**src/rtl/multisim_apb_arbiter.sv**
```systemverilog
// -----------------------------------------------------------------------------
// multisim_apb_arbiter
//   Round-robin arbiter that lets NUM_REQ upstream APB managers share one
//   downstream APB manager port. A typical target is a single multisim APB push
//   client. Only one downstream transfer is in flight at a time. Its pready and
//   response are routed back to the granted requester only.
//
//   Optional feature: define MULTISIM_APB_ARB_LOCK_EN to add the i_lock port.
//   A requester that completes with its lock bit set is re-granted straight
//   away, as long as it still holds psel in the following IDLE cycle.
//
// Parameters
//   NUM_REQ  number of upstream requesters (>=1)
//   REQ_W    width of the opaque APB request payload (addr/wdata/write/...)
//   RESP_W   width of the opaque APB response payload (rdata/pslverr/...)
//
// Ports
//   clk, rst_n        clock, asynchronous active-low reset
//   i_apb_s_req       per-requester request payload
//   i_apb_s_psel      per-requester psel
//   i_apb_s_penable   per-requester penable (the phase is implied by psel)
//   o_apb_s_pready    per-requester pready; only the granted one can be set
//   o_apb_s_resp      per-requester response; '0 unless that pready is set
//   o_apb_m_req       downstream request payload ('0 in IDLE)
//   o_apb_m_psel      downstream psel
//   o_apb_m_penable   downstream penable
//   i_apb_m_pready    downstream pready; ignored outside ACCESS
//   i_apb_m_resp      downstream response payload
//   o_grant           one-hot current grant; 0 in IDLE
//   i_lock            (MULTISIM_APB_ARB_LOCK_EN only) per-requester lock
// -----------------------------------------------------------------------------

// Per-requester return path. The response is forwarded only on the completing
// cycle of this lane's own grant, and only if the lane still holds psel.
module multisim_apb_arbiter_lane #(
  parameter int RESP_W = 32
) (
  input  logic              done,
  input  logic              grant,
  input  logic              psel,
  input  logic [RESP_W-1:0] m_resp,
  output logic              pready,
  output logic [RESP_W-1:0] resp
);
  assign pready = done & grant & psel;
  assign resp   = pready ? m_resp : '0;
endmodule

module multisim_apb_arbiter #(
  parameter int NUM_REQ = 4,
  parameter int REQ_W   = 64,
  parameter int RESP_W  = 32
) (
  input  logic                           clk,
  input  logic                           rst_n,
  input  logic [NUM_REQ-1:0][REQ_W-1:0]  i_apb_s_req,
  input  logic [NUM_REQ-1:0]             i_apb_s_psel,
  input  logic [NUM_REQ-1:0]             i_apb_s_penable,
  output logic [NUM_REQ-1:0]             o_apb_s_pready,
  output logic [NUM_REQ-1:0][RESP_W-1:0] o_apb_s_resp,
  output logic [REQ_W-1:0]               o_apb_m_req,
  output logic                           o_apb_m_psel,
  output logic                           o_apb_m_penable,
  input  logic                           i_apb_m_pready,
  input  logic [RESP_W-1:0]              i_apb_m_resp,
  output logic [NUM_REQ-1:0]             o_grant
`ifdef MULTISIM_APB_ARB_LOCK_EN
  ,
  input  logic [NUM_REQ-1:0]             i_lock
`endif
);

  localparam int PTR_W = (NUM_REQ > 1) ? $clog2(NUM_REQ) : 1;

  typedef enum logic [1:0] {IDLE, SETUP, ACCESS} state_t;

  state_t             state_q, state_d;
  logic [PTR_W-1:0]   ptr_q, ptr_d;
  logic [PTR_W-1:0]   gidx_q, gidx_d;
  logic [NUM_REQ-1:0] grant_q, grant_d;
  logic               win_vld;
  logic [PTR_W-1:0]   win_idx;
  logic               done;
`ifdef MULTISIM_APB_ARB_LOCK_EN
  logic               lock_q, lock_d;
`endif

  // The arbiter sequences the transfer on psel alone. Upstream penable is only
  // sampled into a reduction so it is visibly consumed.
  logic penable_unused;
  assign penable_unused = ^i_apb_s_penable;

  // Round-robin scan starting at ptr. The loop runs from the far end, so the
  // index closest to ptr is the last one written and wins. This avoids a break.
  always_comb begin
    int s;
    s       = 0;
    win_vld = 1'b0;
    win_idx = ptr_q;
    for (int k = NUM_REQ - 1; k >= 0; k--) begin
      s = int'(ptr_q) + k;
      if (s >= NUM_REQ) s = s - NUM_REQ;
      if (i_apb_s_psel[s]) begin
        win_vld = 1'b1;
        win_idx = PTR_W'(s);
      end
    end
`ifdef MULTISIM_APB_ARB_LOCK_EN
    // A locked requester that is still asking takes the bus back.
    // gidx_q still holds its index, because gidx is never cleared.
    if (lock_q && i_apb_s_psel[gidx_q]) begin
      win_vld = 1'b1;
      win_idx = gidx_q;
    end
`endif
  end

  always_comb begin
    state_d         = state_q;
    ptr_d           = ptr_q;
    gidx_d          = gidx_q;
    grant_d         = grant_q;
    o_apb_m_psel    = 1'b0;
    o_apb_m_penable = 1'b0;
    done            = 1'b0;
`ifdef MULTISIM_APB_ARB_LOCK_EN
    lock_d          = lock_q;
`endif
    case (state_q)
      IDLE: begin
`ifdef MULTISIM_APB_ARB_LOCK_EN
        // A lock applies to the first IDLE cycle after completion only.
        lock_d = 1'b0;
`endif
        if (win_vld) begin
          gidx_d           = win_idx;
          grant_d          = '0;
          grant_d[win_idx] = 1'b1;
          state_d          = SETUP;
        end
      end
      SETUP: begin
        o_apb_m_psel = 1'b1;
        state_d      = ACCESS;
      end
      ACCESS: begin
        o_apb_m_psel    = 1'b1;
        o_apb_m_penable = 1'b1;
        if (i_apb_m_pready) begin
          done    = 1'b1;
          grant_d = '0;
          state_d = IDLE;
          // The pointer always moves past the finishing requester, even if its
          // psel dropped early. A lock re-grant does not move the pointer.
          // When the locked chain ends, the scan resumes just after g.
          ptr_d   = (gidx_q == PTR_W'(NUM_REQ - 1)) ? '0 : gidx_q + 1'b1;
`ifdef MULTISIM_APB_ARB_LOCK_EN
          lock_d  = i_lock[gidx_q];
`endif
        end
      end
      default: state_d = IDLE;
    endcase
  end

  always_ff @(posedge clk or negedge rst_n) begin
    if (!rst_n) begin
      state_q <= IDLE;
      ptr_q   <= '0;
      gidx_q  <= '0;
      grant_q <= '0;
`ifdef MULTISIM_APB_ARB_LOCK_EN
      lock_q  <= 1'b0;
`endif
    end else begin
      state_q <= state_d;
      ptr_q   <= ptr_d;
      gidx_q  <= gidx_d;
      grant_q <= grant_d;
`ifdef MULTISIM_APB_ARB_LOCK_EN
      lock_q  <= lock_d;
`endif
    end
  end

  assign o_grant     = grant_q;
  assign o_apb_m_req = (state_q != IDLE) ? i_apb_s_req[gidx_q] : '0;

  for (genvar i = 0; i < NUM_REQ; i++) begin : g_lane
    multisim_apb_arbiter_lane #(.RESP_W(RESP_W)) u_lane (
      .done   (done),
      .grant  (grant_q[i]),
      .psel   (i_apb_s_psel[i]),
      .m_resp (i_apb_m_resp),
      .pready (o_apb_s_pready[i]),
      .resp   (o_apb_s_resp[i])
    );
  end

endmodule
```
**config.mk**
```make
export PLATFORM = ihp-sg13g2
export DESIGN_NAME = multisim_apb_arbiter
export DESIGN_NICKNAME = d
export VERILOG_FILES = /design/src/rtl/multisim_apb_arbiter.sv
export SDC_FILE = /design/constraint.sdc
export NUM_CORES = 1
export LEC_CHECK = 0
export BUFFER_PORTS_ARGS = -buffer_cell sg13g2_buf_2
export CORE_ASPECT_RATIO = 1.4
export CORE_MARGIN = 25
export CORE_UTILIZATION = 32
export CTS_CLUSTER_SIZE = 7
export DETAILED_ROUTE_END_ITERATION = 6
export PLACE_DENSITY_LB_ADDON = 0.05
export RECOVER_POWER = 25
export SLEW_MARGIN = 10
export SYNTH_ARGS = -nofsm -noshare
export SYNTH_HDL_FRONTEND = slang
export SYNTH_SLANG_ARGS = --single-unit
```
**constraint.sdc**
```tcl
create_clock -name clk -period 0.87 [get_ports clk]
set_input_delay 0.087 -clock clk [delete_from_list [all_inputs] [get_ports clk]]
set_output_delay 0.087 -clock clk [all_outputs]
set_load 0.05 [all_outputs]
```
==> results of run 1 <==
cells in the final DEF, fill, tap and decap left out, drive strengths merged:
master and instances:
a221oi 1, buf 619, nor3 1, a22oi 3, dfrbpq 10, a21oi 1, nor4 1, nand2b 3
o21ai 6, a21o 5, inv 4, mux4 64, and4 1, nand3 2, xor2 1, nor2b 67
nand4 1, nor2 6, and3 7, and2 129, nand2 4
worst max-delay path, stage by stage, from the launching register on:
cell and delay, ps:
dfrbpq_1 170, nor2b_2 110, and2_2 130, and3_1 150
buf_8 120, buf_2 100, and2_2 120, buf_8 90
through the flow:
step	setup WS, ps	cell area [um2]	TNS (ps)
global placement	-195	11600	-29510
CTS	-301	14200	-50650
detailed placement	-250	11600	-35660
floorplan	-329	6570	-44700
global route	-383	15300	-64130
finish	-336	15300	-54100
area by class of cell:
type,instances,area [um2],share of cell area
inverter,4,23.6,0.00154
clock buffer,3,70.8,0.00462
sequential,10,494,0.0322
multi-input combinational,303,5140,0.335
timing repair buffer,616,9600,0.626
routing by layer:
| layer | vias up | track usage | wire length [um] |
|---|---|---|---|
| Metal3 | 255 | 0.263 | 21800 |
| Metal5 | - | 0 | 11 |
| Metal2 | 2822 | 0.335 | 21200 |
| Metal4 | 2 | 0.0209 | 2060 |
| Metal1 | 2501 | - | - |
cells in the mapped netlist:
library cell	n	area, um2
buf_2	10	90.7
nor3_1	1	9.07
buf_8	18	425
nand2b_1	3	27.2
buf_1	18	131
a21oi_1	1	9.07
and4_1	1	14.5
nor2b_1	66	599
and3_1	7	88.9
and2_1	129	1170
nor4_1	1	10.9
mux4_1	64	2440
a221oi_1	1	14.5
a21o_1	5	63.5
nand4_1	1	10.9
nand2_1	4	29.0
xor2_1	1	14.5
a22oi_1	3	32.5
inv_1	4	21.8
nor2_1	6	43.5
buf_4	3	43.5
o21ai_1	6	54.4
dfrbpq_1	10	490
nor2b_2	1	12.7
nand3_1	2	18.1
power breakdown:
group / total, W / internal [W] / switching, W
registers: 0.00102 / 0.000913 / 0.000109
clock network: 0.000371 / 0.000254 / 0.000117
logic: 0.0172 / 0.00952 / 0.00773
worst min path at each step:
stage | from | endpoint | cells past startpoint
2_1_floorplan | i_apb_m_pready | state_q[1]$_DFFE_PN0P_ | 1
5_1_grt | rst_n | o_grant[3]$_DFFE_PN0P_ | 1
6_report | rst_n | o_grant[1]$_DFFE_PN0P_ | 1
4_1_cts | rst_n | o_grant[1]$_DFFE_PN0P_ | 1
3_3_place_gp | rst_n | o_grant[3]$_DFFE_PN0P_ | 1
3_5_place_dp | rst_n | o_grant[3]$_DFFE_PN0P_ | 1
flip-flops by register name, indices dropped and copies added, names as in the netlist:
register / flops
ptr_q: 2
gidx_q: 2
state_q: 2
o_grant: 4
repair_timing:
item	CTS	global route
setup endpoints to repair	204	206
endpoints found under the hold margin	0	0
gates resized for setup	349	97
setup buffers	11	15
pin swaps	7	6
logic make-up (layout without fill, tap and decap cells):
logic type,count (synthesis),in the layout,synth area share
simple gates,222,222,0.347
mux,64,64,0.416
buf+inv,53,623,0.121
compound gates,16,16,0.0297
flops,10,10,0.0836
xor+xnor,1,1,0.00248
==> flow_metrics.tcl, run 1 <==
set metrics [dict create \
    fp.dieW_um 164 \
    slew-limit-headroom 0.906 \
    hold_buffers 0 \
    fin_skew_ps 1.08 \
    critPathLaunchType "flop" \
    grt_pass1_wl_mm 54.7 \
    power_w 0.0186 \
    antenna_left 0 \
    p_leak_nw 434 \
    drv_fanout 0 \
    hpwl_mm 34.1 \
    antenna_found_initial 0 \
    die_y_um 210 \
    coreArea_um2 17600 \
    drt-total-wl_mm 45.1 \
    cap_violations 0 \
    drtPass1Iterations 4 \
    clk_pin_slew_worst_paths_ps 30 \
    pin_count 501 \
    worstReg2RegStart "state_q[0]$_DFFE_PN0P_" \
    worstPathRequired_ps 780 \
    grt_pass1_vias 5503 \
    htree_levels 1 \
    min_path_type "input port to async pin" \
    drc_errors 0 \
    routed_via_density 5.96 \
    tritoncts "built" \
    fmax_mhz 829 \
    utilization 0.870 \
    cts_made_buffers 3 \
    tightest_slew_ps 235 \
    clockBufferDepth 2 \
    grt_usage 0.153 \
    synth_area_um2 5860 \
    setup_slack_ps -336 \
    worstReg2RegEnd "o_grant[3]$_DFFE_PN0P_" \
    dr.first_iter.drc_count 439 \
    dp.cells 913 \
    grt_overflow_total 0 \
    setup-violations-final 204 \
    power_density_nw_per_um2 1220 \
    vias 5580 \
    holdWs_ps 160 \
    hold_viol_final 0 \
    synth.distinct_cells 25 \
    fill_cells 495 \
    r2r_setup_slack_ps -220 \
    gp_congestion 0.762 \
    synth_seq_cells 10 \
    endpoint "o_apb_s_resp[45]" \
    endpoint_kind "output pin" \
    failed_checks "setup timing" \
    cp.arrival_ps 1120 \
    clkLatencyLatePin_ps 120 \
    period_share 1.39 \
    avgSynthCellArea_um2 16.0 \
    fin_cells 936 \
    final_max_slew_viol_count 0 \
    grt_setup_unrepaired "yes" \
    nNetsFinal 1237 \
    crit_type "flop to output pin" \
    antenna_cells 0 \
    numClockSinks 10 \
    rows 41 \
    ys.warnings.count 1 \
    wl_per_cell_um 48.1 \
    initial_utilization 0.333 \
    drive_above_1_share 0.831 \
    seq_area_frac_synth 0.0836 \
    io_buffers 496 \
    fin_crit_ps 1210 \
    area_growth_pct 161 \
    startpoint "state_q[1]$_DFFE_PN0P_" \
    synth_nets 665 \
    path_max_fanout 7 \
    syn_inst 366 \
    grt_max_degree 9 \
    clockRootBuffer "buf_8" \
    taps 0 \
    max-vdd-ir-drop_uv 25800 \
    r2r_cells 8 \
    dieArea_um2 34500 \
    status "finished, violations left" \
]
Note: power is estimated with default switching activity, not from simulation.
==> run 2: changes to the inputs <==
Settings changed: CORE_UTILIZATION 32 to 35, SYNTH_HIERARCHICAL set to 1.
==> flow_metrics.tcl, run 2 <==
set metrics [dict create \
    worstPathRequired_ps 780 \
    p_leak_nw 492 \
    wl_per_cell_um 50.0 \
    grt_pass1_vias 6390 \
    max-vdd-ir-drop_uv 30900 \
    taps 0 \
    drv_fanout 0 \
    io_buffers 496 \
    routed_via_density 6.82 \
    tritoncts "built" \
    tightest_slew_ps 232 \
    final_max_slew_viol_count 0 \
    drive_above_1_share 0.747 \
    grt_usage 0.166 \
    critPathLaunchType "flop" \
    min_path_type "input port to async pin" \
    power_w 0.0221 \
    vias 6735 \
    pin_count 501 \
    largest_reg_flops 4 \
    synth.most_common_cell "and4_1" \
    clockBufferDepth 2 \
    syn_inst 392 \
    numClockSinks 10 \
    ys.warnings.count 7 \
    crit_type "flop to output pin" \
    clkPwrFrac 0.017 \
    synthFlopType "dfrbpq_1" \
    cap_violations 0 \
    fin_area_um2 17000 \
    endpoint_kind "output pin" \
    synth-compound-area-share 0.0295 \
    clkLatencyLatePin_ps 120 \
    synthTopCellsByArea "mux4_1 35%, and4_1 26%, buf_8 10%" \
    coreArea_um2 19900 \
    setup_slack_ps -292 \
    rows 44 \
    layout_common_cells "320 x buf_2, 235 x buf_8, 81 x and4_1, 68 x nor2b_2, 64 x mux4_1" \
    hold_viol_final 0 \
    setup-violations-final 204 \
    seq_area_frac_synth 0.0694 \
    synth.distinct_cells 28 \
    grt_setup_unrepaired "yes" \
    synth.top_cell.area_share 0.346 \
    slew-limit-headroom 0.908 \
    swShare 0.412 \
    pwr-share-seq 0.049 \
    synth_top_area_cell "mux4_1" \
    r2r_setup_slack_ps -110 \
    synth_xor_area_frac 0.00206 \
    drtPass1Iterations 5 \
    drt-total-wl_mm 49.4 \
    grt_max_degree 9 \
    antenna_found_initial 0 \
    failed_checks "setup timing" \
    cts_made_buffers 3 \
    intPower_w 0.0130 \
    slowest_stage "dfrbpq_2" \
    power_density_nw_per_um2 1300 \
    fp.dieW_um 170 \
    die_y_um 218 \
    dpl_cell_area_um2 12900 \
    synth_seq_cells 10 \
    hpwl_mm 37.4 \
    dr.first_iter.drc_count 619 \
    period_share 1.34 \
    area_growth_pct 141 \
    cpMostUsedCell "buf_16" \
    synthMuxAreaShare 0.348 \
    crit_chain "nor2b_2 -> nand2_2 -> inv_8 -> buf_16 -> buf_16 -> and4_2 -> buf_8" \
    p_comb_frac 0.933 \
    synth_simple_gate_area_frac 0.393 \
    drc_errors 0 \
    synth_nets 691 \
    synth_comb_area_leader "simple AND/OR/NAND/NOR gates" \
    fmax_mhz 860 \
    max_stage_delay_ps 180 \
    grt_overflow_total 0 \
    final_common_cell "buf_2" \
    initial_utilization 0.355 \
    grt_pass1_wl_mm 64.7 \
    switchingPower_w 0.00912 \
    dieArea_um2 37100 \
    post-place-ws_ps -256 \
    clockRootBuffer "buf_8" \
    gp_congestion 0.753 \
    fin_crit_ps 1160 \
    nNetsFinal 1287 \
    synth_area_um2 7060 \
    fin_skew_ps 0.919 \
    antenna_left 0 \
    antenna_cells 0 \
    path_max_fanout 8 \
    htree_levels 1 \
    cp.arrival_ps 1080 \
    status "finished, violations left" \
    synth_common_cells "128 x and4_1, 72 x nor2b_1, 64 x mux4_1" \
    clk_pin_slew_worst_paths_ps 30 \
    avgSynthCellArea_um2 18.0 \
]
[run 2: changes by cell type after synthesis, moves of 2 or more]
cell	previous run	this run
nor2b_1	66	72
and2_1	129	0
nor2_1	6	4
or2_1	0	3
inv_1	4	8
buf_8	18	30
buf_1	18	10
and4_1	1	128
buf_2	10	8
a21oi_1	1	3
and3_1	7	4
o21ai_1	6	8
buf_4	3	15
[run 2: area by class of cell]
| type | count | area, um2 |
|---|---|---|
| Inverter | 8 | 56.2 |
| Multi-Input combinational cell | 311 | 5790 |
| Fill cell | 576 | 2880 |
| Sequential cell | 10 | 501 |
| Timing Repair Buffer | 654 | 10600 |
| Clock buffer | 4 | 78.0 |
[run 2: power by group through the flow]
stage / combinational [W] / clock, W / sequential [W]
after CTS: 0.0196 / 0.000387 / 0.00109
after global placement: 0.0153 / 0 / 0.00106
after floorplan: 0.0107 / 0 / 0.00118
after detailed placement: 0.0154 / 0 / 0.00107
after global routing: 0.0212 / 0.000409 / 0.00112
final: 0.0207 / 0.000385 / 0.00109
[run 2: final timing paths]
path                                         from                     end  cells after the start
max                        state_q[1]$_DFFE_PN0P_       o_apb_s_resp[108]                      7
min                                         rst_n    ptr_q[0]$_DFFE_PN0P_                      1
max reg2reg                state_q[0]$_DFFE_PN0P_  o_grant[2]$_DFFE_PN0P_                      8
min reg2reg                  ptr_q[0]$_DFFE_PN0P_    ptr_q[0]$_DFFE_PN0P_                      2
max in group asynchronous                   rst_n  o_grant[0]$_DFFE_PN0P_                      2
min in group clk                   i_apb_m_pready  state_q[1]$_DFFE_PN0P_                      4
[run 2: kinds of logic after synthesis]
group,Yosys count
simple gates,225
buf+inv,71
mux,65
compound gates,20
flops,10
xor+xnor,1
[run 2: critical path: cells and delay by family, from the launching register on]
kind | cells | cell delay [ps]
flip-flops | 1 | 180
buffers and inverters | 4 | 350
AND/OR/NAND/NOR | 3 | 400
[run 2: stage by stage]
stage,instances,setup TNS [ps],util,hold slack (ps)
2_1_floorplan,392,-53540,-,184
3_3_place_gp,968,-21560,0.650,268
3_5_place_dp,969,-27120,0.651,267
4_1_cts,984,-42470,0.836,136
5_1_grt,987,-57590,0.855,169
6_report,987,-45850,0.855,162
[run 2: metal layers]
metal / vias up / GRT usage / wire length (um)
Metal4: 12 / 0.0151 / 3440
Metal3: 418 / 0.249 / 21800
Metal1: 2871 / - / -
Metal2: 3434 / 0.420 / 24100
Metal5: - / 0 / 25
[run 2: repair_timing]
| action | in CTS | in global routing |
|---|---|---|
| resized for setup | 448 | 36 |
| hold buffers | 0 | 0 |
| endpoints found under the setup margin | 202 | 206 |
| pin swaps | 6 | 10 |
| setup buffers | 13 | 10 |
